$ cat config.mk
export PLATFORM = asap7
export DESIGN_NAME = stream_drain_sink_flat
export DESIGN_NICKNAME = d
export VERILOG_FILES = /design/src/rtl/stream_sink_pkg.sv /design/src/rtl/stream_drain_sink_if.sv /design/src/rtl/stream_drain_sink.sv /design/src/flat_wrapper.sv
export SDC_FILE = /design/constraint.sdc
export NUM_CORES = 1
export LEC_CHECK = 0
export ABC_AREA = 0
export BUFFER_PORTS_ARGS = -buffer_cell BUFx3_ASAP7_75t_R
export CAP_MARGIN = 25
export CORE_MARGIN = 2
export CORE_UTILIZATION = 35
export CORNER = BC
export CTS_CLUSTER_SIZE = 14
export DETAILED_ROUTE_END_ITERATION = 8
export PLACE_DENSITY = 0.63
export SLEW_MARGIN = 0
export SYNTH_ARGS = -nofsm -noshare
export SYNTH_HDL_FRONTEND = slang
export SYNTH_SLANG_ARGS = --single-unit
$ cat constraint.sdc
# times in ps, capacitances in fF
create_clock -name ap_clk -period 250 [get_ports ap_clk]
set_input_delay 50 -clock ap_clk [delete_from_list [all_inputs] [get_ports ap_clk]]
set_output_delay 50 -clock ap_clk [all_outputs]
set_load 2 [all_outputs]
$ cat src/rtl/stream_sink_pkg.sv
// Shared types and helpers for the EOT-terminated stream drain sink.
package stream_sink_pkg;

  localparam int unsigned DATA_W  = 32;
  localparam int unsigned TOKEN_W = DATA_W + 1;
  localparam int unsigned EOT_BIT = DATA_W;
  localparam int unsigned MAX_W   = 64;

  typedef enum logic [1:0] {
    S_IDLE = 2'd0,
    S_RUN  = 2'd1,
    S_DONE = 2'd2
  } sink_state_e;

  // Rotate-left-by-one within the low w bits, then XOR in the payload.
  function automatic logic [MAX_W-1:0] rotl1_xor(input logic [MAX_W-1:0] cs,
                                                 input logic [MAX_W-1:0] data,
                                                 input int unsigned      w);
    logic [MAX_W-1:0] mask;
    mask = (w >= MAX_W) ? '1 : ((MAX_W'(1) << w) - MAX_W'(1));
    return (((cs << 1) | (cs >> (w - 1))) & mask) ^ (data & mask);
  endfunction

endpackage

$ cat src/rtl/stream_drain_sink_if.sv
// FIFO read-side port for an EOT token stream (token = EOT flag + payload).
interface stream_drain_sink_if #(
  parameter int unsigned DATA_WIDTH = 32
);
  logic [DATA_WIDTH:0] dout;
  logic                empty_n;
  logic                read;

  modport master (output dout, output empty_n, input read);
  modport slave  (input dout, input empty_n, output read);
endinterface

$ cat src/rtl/stream_drain_sink.sv
// ap_ctrl_hs sink that drains an EOT stream, counting tokens and folding a checksum.
module stream_drain_sink
  import stream_sink_pkg::*;
#(
  parameter int unsigned DATA_WIDTH = 32,
  parameter int unsigned CNT_WIDTH  = 64
) (
  input  logic                  ap_clk,
  input  logic                  ap_rst_n,
  input  logic                  ap_start,
  output logic                  ap_done,
  output logic                  ap_idle,
  output logic                  ap_ready,
  input  logic [CNT_WIDTH-1:0]  n,
  stream_drain_sink_if.slave    c_s,
  output logic [CNT_WIDTH-1:0]  count,
  output logic [DATA_WIDTH-1:0] checksum,
  output logic                  underrun,
  output logic                  overrun
);

  sink_state_e           state_q, state_d;
  logic [CNT_WIDTH-1:0]  n_q, n_d;
  logic [CNT_WIDTH-1:0]  cnt_q, cnt_d;
  logic [DATA_WIDTH-1:0] cs_q, cs_d;
  logic                  under_q, under_d;
  logic                  over_q, over_d;
  logic [MAX_W-1:0]      fold;
  logic                  is_eot;

  assign is_eot = c_s.dout[DATA_WIDTH];
  assign fold   = rotl1_xor(MAX_W'(cs_q), MAX_W'(c_s.dout[DATA_WIDTH-1:0]), DATA_WIDTH);

  always_comb begin
    state_d  = state_q;
    n_d      = n_q;
    cnt_d    = cnt_q;
    cs_d     = cs_q;
    under_d  = under_q;
    over_d   = over_q;
    c_s.read = 1'b0;
    unique case (state_q)
      S_IDLE: begin
        if (ap_start) begin
          n_d     = n;
          cnt_d   = '0;
          cs_d    = '0;
          under_d = 1'b0;
          over_d  = 1'b0;
          state_d = S_RUN;
        end
      end
      S_RUN: begin
        c_s.read = c_s.empty_n;
        if (c_s.empty_n) begin
          if (is_eot) begin
            under_d = (cnt_q < n_q);
            state_d = S_DONE;
          end else begin
            cnt_d = cnt_q + CNT_WIDTH'(1);
            cs_d  = fold[DATA_WIDTH-1:0];
            // Sticky: survives a later counter wrap back below n_q.
            if (cnt_q == n_q) over_d = 1'b1;
          end
        end
      end
      S_DONE: state_d = S_IDLE;
      default: state_d = S_IDLE;
    endcase
  end

  always_ff @(posedge ap_clk or negedge ap_rst_n) begin
    if (!ap_rst_n) begin
      state_q <= S_IDLE;
      n_q     <= '0;
      cnt_q   <= '0;
      cs_q    <= '0;
      under_q <= 1'b0;
      over_q  <= 1'b0;
    end else begin
      state_q <= state_d;
      n_q     <= n_d;
      cnt_q   <= cnt_d;
      cs_q    <= cs_d;
      under_q <= under_d;
      over_q  <= over_d;
    end
  end

  assign ap_idle  = (state_q == S_IDLE);
  assign ap_done  = (state_q == S_DONE);
  assign ap_ready = (state_q == S_DONE);
  assign count    = cnt_q;
  assign checksum = cs_q;
  assign underrun = under_q;
  assign overrun  = over_q;

endmodule

$ cat src/flat_wrapper.sv
// flat-port wrapper written by rule: the top's interface ports become plain ports
module stream_drain_sink_flat import stream_sink_pkg::*;
#(
  parameter int unsigned DATA_WIDTH = 32,
  parameter int unsigned CNT_WIDTH  = 64
)
  (ap_clk, ap_rst_n, ap_start, ap_done, ap_idle, ap_ready, n, count, checksum, underrun, overrun, c_s_dout, c_s_empty_n, c_s_read);
  stream_drain_sink_if #(.DATA_WIDTH(DATA_WIDTH)) c_s_i ();
  input  logic ap_clk;
  input  logic ap_rst_n;
  input  logic ap_start;
  output logic ap_done;
  output logic ap_idle;
  output logic ap_ready;
  input  logic [CNT_WIDTH-1:0] n;
  output logic [CNT_WIDTH-1:0] count;
  output logic [DATA_WIDTH-1:0] checksum;
  output logic underrun;
  output logic overrun;
  input wire logic [$bits(c_s_i.dout)-1:0] c_s_dout;
  input wire logic [$bits(c_s_i.empty_n)-1:0] c_s_empty_n;
  output wire logic [$bits(c_s_i.read)-1:0] c_s_read;
  assign c_s_i.dout = c_s_dout;
  assign c_s_i.empty_n = c_s_empty_n;
  assign c_s_read = c_s_i.read;
  stream_drain_sink #(.DATA_WIDTH(DATA_WIDTH), .CNT_WIDTH(CNT_WIDTH)) u_core (.ap_clk(ap_clk), .ap_rst_n(ap_rst_n), .ap_start(ap_start), .ap_done(ap_done), .ap_idle(ap_idle), .ap_ready(ap_ready), .n(n), .c_s(c_s_i), .count(count), .checksum(checksum), .underrun(underrun), .overrun(overrun));
endmodule
==> results of run 1 <==
==> worst min-delay path by stage <==
stage	to	slack [ps]	cells past startpoint
after floorplan	u_core.checksum[0]	33	0
after global placement	u_core.overrun	39	1
after detailed placement	u_core.overrun	39	1
after CTS	u_core.checksum[6]	2	3
after global routing	u_core.checksum[1]	0.08	3
final	u_core.checksum[2]	5	3
==> cells in the final DEF, fill, tap and decap left out, types with 40 or more instances in the layout <==
cell type    Yosys  layout
BUFx2           43      60
AND2x2          59      59
XNOR2x2         68      68
DFFASRHQNx1    164     164
OR3x1           53      53
AO21x1          74      74
NOR2x1          63      63
INVx1          116     116
TIEHIx1          1     164
BUFx3            1     302
OR4x1           42      40
==> sequential cells by signal, indices dropped and copies added, names as in the netlist <==
name,cells
u_core.checksum,32
u_core.count,64
u_core.n_q,64
u_core.overrun,1
u_core.state_q,2
u_core.underrun,1
==> routing by layer <==
layer / up-vias / track usage [%] / share of wire [%]
M6: 0 / 0 / 0
M4: 133 / 3.33 / 9.8
M5: 2 / 2.26 / 4.5
M2: 6083 / 17.2 / 40
M1: 4110 / - / -
M3: 593 / 14.2 / 46
M7: - / 0 / 0
==> cell families (layout without fill, tap and decap cells) <==
| logic type | after synthesis | count (layout) |
|---|---|---|
| XOR/XNOR | 111 | 111 |
| buffers and inverters | 163 | 526 |
| other | 1 | 164 |
| AO/OA/AOI/OAI | 198 | 198 |
| flip-flops | 164 | 164 |
| adder cells (fa/ha/maj) | 5 | 5 |
| AND/OR/NAND/NOR | 310 | 310 |
==> power by group through the flow <==
stage	Clock [mW]	Combinational, mW	Sequential (mW)
finish	0.918	1.67	1.53
CTS	0.937	1.68	1.53
global placement	0	1.64	1.55
detailed placement	0	1.65	1.55
global route	0.969	1.75	1.55
floorplan	0	1.27	1.52
==> through the flow <==
| stage | power, mW | cells | hold slack, ps | util (%) | setup TNS [ps] |
|---|---|---|---|---|---|
| 2_1_floorplan | 2.79 | 1115 | 33.1 | - | -230 |
| 3_3_place_gp | 3.19 | 1521 | 38.9 | 44.8 | -705 |
| 3_5_place_dp | 3.20 | 1521 | 39.0 | 44.8 | -773 |
| 4_1_cts | 4.15 | 1618 | 1.79 | 47.4 | -161 |
| 5_1_grt | 4.28 | 1624 | 0.0822 | 47.6 | -497 |
| 6_report | 4.12 | 1624 | 5.41 | 47.6 | -204 |
==> worst min-delay path, delay by kind of cell <==
| kind | cells | cell delay (ps) |
|---|---|---|
| AO/OA/AOI/OAI | 1 | 6 |
| XOR/XNOR | 1 | 17 |
| buffers and inverters | 1 | 10 |
==> layout make-up <==
class	instances	area [sq um]	area share [%]
Sequential cell	164	62.2	33.1
Timing Repair Buffer	378	33.1	17.6
Clock buffer	23	4.48	2.38
Tap cell	146	4.26	2.27
Multi-Input combinational cell	624	70.8	37.7
Tie cell	164	7.17	3.82
Inverter	116	5.07	2.70
Clock inverter	9	0.787	0.419
==> timing repair <==
item | in CTS | in global routing
hold endpoints to repair | 63 | 2
setup endpoints to repair | 37 | 47
setup buffers | 7 | 3
hold buffers | 58 | 2
cloned | 0 | 1
pin swaps | 18 | 20
gates resized for setup | 6 | 8
==> flow_metrics.py, run 1 <==
metrics = {
    "worst_setup_path": {
        "crit_buf_inv": 3,
        "cp.required_ps": 298,
        "critPathSlowestCell": "OR4x2",
        "r2r_cells": 10,
        "criticalPathCategory": "register to register",
        "arrival_ps": 311,
        "crit_family": "simple AND/OR/NAND/NOR gates",
        "path_max_fanout": 8,
        "cp-endpoint": "u_core.count[40]",
        "regToRegSetupSlack_ps": -13,
        "crit_path_end_kind": "register",
        "cp.depth": 10,
        "r2r_end": "u_core.count[40]",
        "timing.rr.start": "u_core.state_q[0]",
        "cp_slowest_stage_delay_ps": 44,
        "critPathLaunchType": "register",
        "critPathLaunch": "u_core.state_q[0]",
        "cp_cell_sequence": "BUFx3 -> NAND2x2 -> OA21x2 -> OR4x1 -> BUFx6f -> OR4x2 -> BUFx6f -> OR4x1 -> XNOR2x1 -> AND2x2",
    },
    "pwr": {
        "clockPowerShare_pct": 22.3,
        "seqPwrFrac_pct": 37.2,
        "power.leakage_nw": 111,
        "p_switching_mw": 1.46,
        "ir_drop_v": 0.00791,
        "p_comb_share_pct": 40.6,
        "switching_share_pct": 35.4,
        "power_density_nw_per_um2": 21900,
        "internal_power_mw": 2.66,
    },
    "drt": {
        "wl_m4_microns": 361,
        "drt_pass1_iterations": 4,
        "wl_m2_microns": 1470,
        "ant_nets": 0,
        "vias_per_cell": 6.72,
        "wl_m3_microns": 1690,
        "drt_iter0_markers": 192,
        "vias": 10900,
        "wl_per_cell_microns": 2.26,
        "finalWirelength_microns": 3680,
        "drc": 0,
    },
    "grt": {
        "grt_pass1_wl_microns": 5620,
        "grt_max_degree": 69,
        "grt.total_usage_pct": 7.54,
        "gr-total-overflow": 0,
        "grt_pass1_vias": 10000,
    },
    "clocking": {
        "clockBufferDepth": 2,
        "path_clk_slew_ps": 15,
        "clock_latency_ps": 65,
        "cts_tree": "built",
        "cts_made_buffers": 17,
        "cts-htree-levels": 4,
        "cts_root_buffer": "BUFx4",
        "cts_sinks": 164,
    },
    "logic_synthesis": {
        "synth_xor_area_share_pct": 12.7,
        "yosysTopAreaCell": "DFFASRHQNx1",
        "yosysWarnings": 1,
        "synthCells": 952,
        "synth_comb_area_leader": "simple AND/OR/NAND/NOR gates",
        "synth.distinct_cells": 37,
        "synth-seq-area-share_pct": 44.0,
        "syn-cell-area_sq_um": 141,
        "synth_top_area_share_pct": 44.0,
        "synth_fa_ha_area_share_pct": 0.464,
        "synth-seq-cells": 164,
        "synth_compound_area_share_pct": 16.4,
        "yosys_most_used_dff": "DFFASRHQNx1",
        "post-synth-top-count-cell": "DFFASRHQNx1",
        "synth.avg_cell_area_sq_um": 0.148,
        "synth_common_cells": "DFFASRHQNx1, INVx1, AO21x1, XNOR2x2, NOR2x1",
        "synthTopCellsByArea": "DFFASRHQNx1, XNOR2x2, AO21x1",
        "synth-simple-area-share_pct": 20.3,
        "async_reset_ff_share_pct": 100,
    },
    "sta": {
        "hold_viol_final": 0,
        "finalCritPeriodShare_pct": 105,
        "fin_crit_ps": 263,
        "finClkSkew_ps": 4.65,
        "rsz0062_at_grt": "yes",
        "finalSetupViolations": 29,
        "slew_viol_final": 0,
        "tightest_slew_ps": 195,
        "fmax_ghz": 3.80,
        "relSlewSlack_pct": 39.1,
        "setup_ws_ps": -13.2,
    },
    "layout": {
        "layout.nets": 1566,
        "fillers": 2052,
        "drive_gt1_share_pct": 43.0,
        "n_antenna_cell": 0,
        "area_growth_pct": 32.9,
        "final_cell_area_sq_um": 188,
    },
    "hold_path": {
        "worstHoldStart": "c_s_dout[2]",
        "holdCritPathClass": "primary input to register",
    },
    "die": {
        "core_sq_um": 395,
        "start_util_pct": 35.8,
        "die_w_microns": 24.1,
        "num_rows": 73,
        "die_y_microns": 24.1,
        "io_pins": 203,
        "die_area_sq_um": 581,
    },
    "run_status": {
        "violations": "negative setup slack",
        "status": "finished, violations left",
    },
    "placed_design": {
        "portBuffers": 202,
        "hpwl_microns": 2860,
        "place_ws_ps": -29.8,
        "placed_area_sq_um": 177,
        "gp_routability_congestion": 0.561,
    },
    "run": {
        "cap_violations": 0,
    },
}
Power figures use the tool's default switching activity.
==> inputs of run 2 (changes only) <==
SETUP_SLACK_MARGIN = 40.0   (was unset)
==> run 2 against run 1 <==
The run still ends with negative setup slack unresolved. Non-clock buffer count rose by 174. Critical path depth fell by 3. Hold slack improved by 1.3 ps. Largest cell class unchanged. Sequential share of layout area fell by 3.6 points. Sequential power barely moved. Clock power rose by 2%. Power rose by 8.3%. First-iteration DRC count rose by 28%. Clock skew rose by 3.7 ps. Utilization rose by 5.7 points. Design area rose by 12%. Combinational power rose by 19%.
==> flow_metrics.py, run 2 (synthesis results as in run 1) <==
metrics = {
    "clocking": {
        "cts_sinks": 164,
        "cts_root_buffer": "BUFx4",
        "cts_made_buffers": 17,
        "cts-htree-levels": 4,
        "clockBufferDepth": 2,
        "clock_latency_ps": 70,
        "cts_tree": "built",
        "path_clk_slew_ps": 13,
    },
    "grt": {
        "grt.total_usage_pct": 7.88,
        "grt_max_degree": 45,
        "gr-total-overflow": 0,
        "grt_pass1_wl_microns": 5800,
        "grt_pass1_vias": 10400,
    },
    "pwr": {
        "ir_drop_v": 0.00775,
        "clockPowerShare_pct": 21.0,
        "p_switching_mw": 1.54,
        "power.leakage_nw": 140,
        "p_total_mw": 4.46,
        "seqPwrFrac_pct": 34.4,
        "switching_share_pct": 34.6,
        "internal_power_mw": 2.92,
        "p_comb_share_pct": 44.6,
        "power_density_nw_per_um2": 21200,
    },
    "sta": {
        "tightest_slew_ps": 117,
        "finalCritPeriodShare_pct": 103,
        "setup_tns_ps": -94.7,
        "setup_ws_ps": -6.49,
        "fmax_ghz": 3.90,
        "slew_viol_final": 0,
        "relSlewSlack_pct": 63.4,
        "finalSetupViolations": 31,
        "finClkSkew_ps": 8.34,
        "hold_viol_final": 0,
        "fin_crit_ps": 256,
        "rsz0062_at_grt": "yes",
    },
    "die": {
        "core_sq_um": 395,
        "die_w_microns": 24.1,
        "num_rows": 73,
        "die_y_microns": 24.1,
        "die_area_sq_um": 581,
        "io_pins": 203,
        "start_util_pct": 35.8,
    },
    "layout": {
        "area_growth_pct": 49.0,
        "fillers": 1964,
        "n_antenna_cell": 0,
        "layout.nets": 1742,
        "layout_common_cells": "BUFx3, DFFASRHQNx1, TIEHIx1, BUFx2, AO21x1",
        "final_common_cell": "BUFx3",
        "drive_gt1_share_pct": 53.3,
        "finish.utilization_pct": 53.3,
    },
    "worst_setup_path": {
        "arrival_ps": 312,
        "path_max_fanout": 4,
        "crit_path_end_kind": "register",
        "criticalPathCategory": "register to register",
        "critPathLaunchType": "register",
        "cp.required_ps": 305,
        "regToRegSetupSlack_ps": -6,
    },
    "drt": {
        "wl_m3_microns": 1930,
        "drt_pass1_iterations": 4,
        "vias_per_cell": 6.61,
        "vias": 11900,
        "wl_per_cell_microns": 2.26,
        "wl_m2_microns": 1540,
        "wl_m4_microns": 431,
        "drc": 0,
        "ant_nets": 0,
        "drt_iter0_markers": 245,
        "finalWirelength_microns": 4060,
    },
    "placed_design": {
        "portBuffers": 202,
        "gp_routability_congestion": 0.554,
        "hpwl_microns": 2830,
    },
    "run": {
        "cap_violations": 0,
    },
    "run_status": {
        "violations": "negative setup slack",
        "status": "finished, violations left",
    },
    "hold_path": {
        "holdCritPathClass": "primary input to register",
    },
}
## run 2: cell count changes in the layout (fill, tap and decap cells not counted), sizes merged
cell	before	now
INV	125	121
OR4	42	43
AND3	27	28
BUF	401	577
## run 2: path summary, 6_finish.rpt
path	cells past startpoint	endpoint	from
worst max-delay path	7	u_core.count[55]	u_core.count[25]
worst min-delay path	3	u_core.n_q[33]	n[33]
worst max register to register	7	u_core.count[55]	u_core.count[25]
worst min register to register	1	u_core.overrun	u_core.overrun
max in group asynchronous	3	u_core.count[39]	ap_rst_n
min in group asynchronous	2	u_core.checksum[30]	ap_rst_n
## run 2: final cells by class
class	count	area, sq um	area share [%]
multi-input combinational	626	72.0	34.2
clock buffer	25	4.80	2.28
tap	146	4.26	2.02
sequential	164	62.2	29.5
tie	164	7.17	3.41
clock inverter	5	0.437	0.208
timing repair buffer	552	53.2	25.3
inverter	116	6.49	3.08
## run 2: stage by stage
stage                     std cells  cell area, sq um  worst slack [ps]  hold WS, ps
final                          1798               211             -6.49         6.68
after CTS                      1695               196             -8.36        0.368
after floorplan                1115               149             -15.6         33.1
after detailed placement       1520               177             -33.0         38.9
after global routing           1798               211             -13.3        0.102
after global placement         1520               177             -33.7         38.9
## run 2: power groups by stage
| stage | registers [mW] | clock network, mW | logic, mW |
|---|---|---|---|
| final | 1.54 | 0.936 | 1.99 |
| after global routing | 1.56 | 0.986 | 2.07 |
| after CTS | 1.53 | 0.953 | 1.74 |
| after detailed placement | 1.55 | 0 | 1.65 |
| after global placement | 1.55 | 0 | 1.64 |
| after floorplan | 1.52 | 0 | 1.27 |
## run 2: routing by layer
layer | track usage [%] | share of wire, %
M3 | 15.3 | 48
M2 | 17.0 | 38
M7 | 0 | 0
M5 | 2.51 | 4.1
M4 | 3.84 | 11
M6 | 0 | 0
## run 2: repair_timing
action	4_1_cts	5_1_grt
gates resized for setup	103	143
hold endpoints to repair	99	43
hold buffers	80	43
setup buffers	63	44
pin swaps	42	46
cloned	2	16
setup endpoints to repair	118	182
## run 2: critical path: stages, from the launching register on
cell	delay (ps)
DFFASRHQNx1	43
OR5x1	38
OR4x2	38
OR3x1	28
OR4x1	30
OR5x1	38
XNOR2x1	10
AND2x2	15
==> inputs of run 3 (changes only) <==
CORE_UTILIZATION = 52   (was 35)
PLACE_DENSITY = 0.84   (was 0.63)
==> run 3 against run 2 <==
The run still ends with negative setup slack unresolved. Sequential share of layout area grew 1.9 points. Hold slack lost 0.87 ps. Critical path depth grew 1. Clock power shrank 1%. Critical path type unchanged. Register-to-register slack lost 5 ps. First-iteration DRC count grew 24%. Maximum frequency shrank 2.0%. Clock skew shrank 2.9 ps. Die area shrank 28%.
==> flow_metrics.py, run 3 (synthesis results as in run 1) <==
metrics = {
    "layout": {
        "layout_common_cells": "BUFx3, DFFASRHQNx1, TIEHIx1, INVx1, AO21x1",
        "regArea_sq_um": 62.2,
        "drive_gt1_share_pct": 48.2,
        "fillers": 1158,
        "n_antenna_cell": 0,
        "area_growth_pct": 40.1,
        "layout.nets": 1630,
        "multiInputGateArea_sq_um": 71.0,
        "fin_cells": 1662,
        "final_common_cell": "BUFx3",
    },
    "placed_design": {
        "gp_routability_congestion": 0.571,
        "hpwl_microns": 2620,
        "dp_cells": 1491,
        "portBuffers": 202,
        "place_ws_ps": -23.0,
    },
    "clocking": {
        "path_clk_slew_ps": 15,
        "clockBufferDepth": 2,
        "clock_latency_ps": 64,
        "cts_sinks": 164,
        "cts_made_buffers": 17,
        "cts_tree": "built",
        "cts-htree-levels": 4,
        "cts_root_buffer": "BUFx4",
    },
    "grt": {
        "gr-total-overflow": 0,
        "grt_pass1_vias": 10300,
        "grt_max_degree": 43,
        "grt_pass1_wl_microns": 5340,
        "grt.total_usage_pct": 9.75,
    },
    "die": {
        "die_area_sq_um": 420,
        "core_sq_um": 266,
        "io_pins": 203,
        "die_y_microns": 20.5,
        "start_util_pct": 53.1,
        "num_rows": 60,
        "die_w_microns": 20.5,
    },
    "worst_setup_path": {
        "regToRegSetupSlack_ps": -12,
        "criticalPathCategory": "register to register",
        "crit_path_end_kind": "register",
        "cp.required_ps": 298,
        "critPathLaunchType": "register",
        "timing.rr.start": "u_core.count[13]",
        "arrival_ps": 309,
        "path_max_fanout": 6,
        "critPathLaunch": "u_core.count[13]",
    },
    "sta": {
        "setup_ws_ps": -11.6,
        "finalSetupViolations": 22,
        "tightest_slew_ps": 124,
        "finClkSkew_ps": 5.40,
        "finalCritPeriodShare_pct": 105,
        "rsz0062_at_grt": "yes",
        "setup_tns_ps": -96.8,
        "hold_viol_final": 0,
        "slew_viol_final": 0,
        "relSlewSlack_pct": 61.1,
        "fmax_ghz": 3.82,
        "fin_crit_ps": 262,
    },
    "drt": {
        "vias": 11600,
        "finalWirelength_microns": 3620,
        "drt_iter0_markers": 303,
        "ant_nets": 0,
        "vias_per_cell": 6.97,
        "drt_pass1_iterations": 4,
        "wl_per_cell_microns": 2.18,
        "drc": 0,
    },
    "pwr": {
        "ir_drop_v": 0.0161,
        "power_density_nw_per_um2": 21300,
        "power.leakage_nw": 129,
    },
    "run": {
        "cap_violations": 0,
    },
    "run_status": {
        "violations": "negative setup slack",
        "status": "finished, violations left",
    },
    "hold_path": {
        "worstHoldStart": "c_s_dout[26]",
        "holdCritPathClass": "primary input to register",
    },
}
==> run 3: changes by cell type in the layout (fill, tap and decap cells not counted), moves of 6 or more <==
| cell | change |
|---|---|
| BUFx2 | -68 |
| BUFx3 | -22 |
| INVx1 | +17 |
| INVx3 | -15 |
| BUFx12f | -14 |
| NOR2x1 | +8 |
| NOR2x2 | -8 |
| INVx5 | +6 |
==> run 3: worst paths after layout <==
path,to,cells past startpoint
worst max-delay path,u_core.count[26],8
worst min-delay path,u_core.checksum[26],3
worst max register to register,u_core.count[26],8
worst min register to register,u_core.overrun,1
max in group asynchronous,u_core.count[44],3
min in group asynchronous,u_core.checksum[25],2
==> run 3: critical path, cell delays in order, from the launching register on <==
cell and delay [ps]:
DFFASRHQNx1 45, OR3x1 29, OR3x1 26, OR3x1 21
OR4x2 36, BUFx6f 17, OR5x1 35, XNOR2x2 22
AND2x2 14
==> run 3: area by class of cell <==
| type | count | share of cell area [%] |
|---|---|---|
| Tap cell | 120 | 1.77 |
| Timing Repair Buffer | 442 | 21.1 |
| Multi-Input combinational cell | 624 | 35.9 |
| Tie cell | 164 | 3.62 |
| Clock buffer | 20 | 2.03 |
| Inverter | 116 | 3.11 |
| Sequential cell | 164 | 31.4 |
| Clock inverter | 12 | 1.07 |
==> run 3: timing repair <==
action                                 in CTS  in global routing
pin swaps                                  34                 24
endpoints found under the hold margin      60                  1
hold buffers                               56                  1
resized for setup                          82                 85
cloned                                      0                  1
setup buffers                              37                 44
setup endpoints to repair                  99                129
==> run 3: where the power goes <==
group | internal, mW | leakage [nW] | switching, mW
clock | 0.488 | 4.83 | 0.436
sequential | 1.19 | 17.5 | 0.340
combinational | 1.02 | 107 | 0.742
==> run 3: stage by stage <==
step / utilization [%] / total power, mW / area, sq um / hold slack, ps
after floorplan: - / 2.79 / 149 / 33.1
after global placement: 66.1 / 3.17 / 176 / 38.8
after detailed placement: 66.1 / 3.20 / 176 / 39.2
after CTS: 72.0 / 4.16 / 191 / 0.544
after global routing: 74.4 / 4.34 / 198 / 2.93
final: 74.4 / 4.21 / 198 / 5.81
==> run 3: metal layers <==
layer	track usage, %	wire length (microns)	up-vias
M1	-	-	4239
M2	22.7	1220	6317
M3	19.9	1810	891
M4	2.60	428	140
M5	2.39	149	0
M6	0	0	0
M7	0	0	-
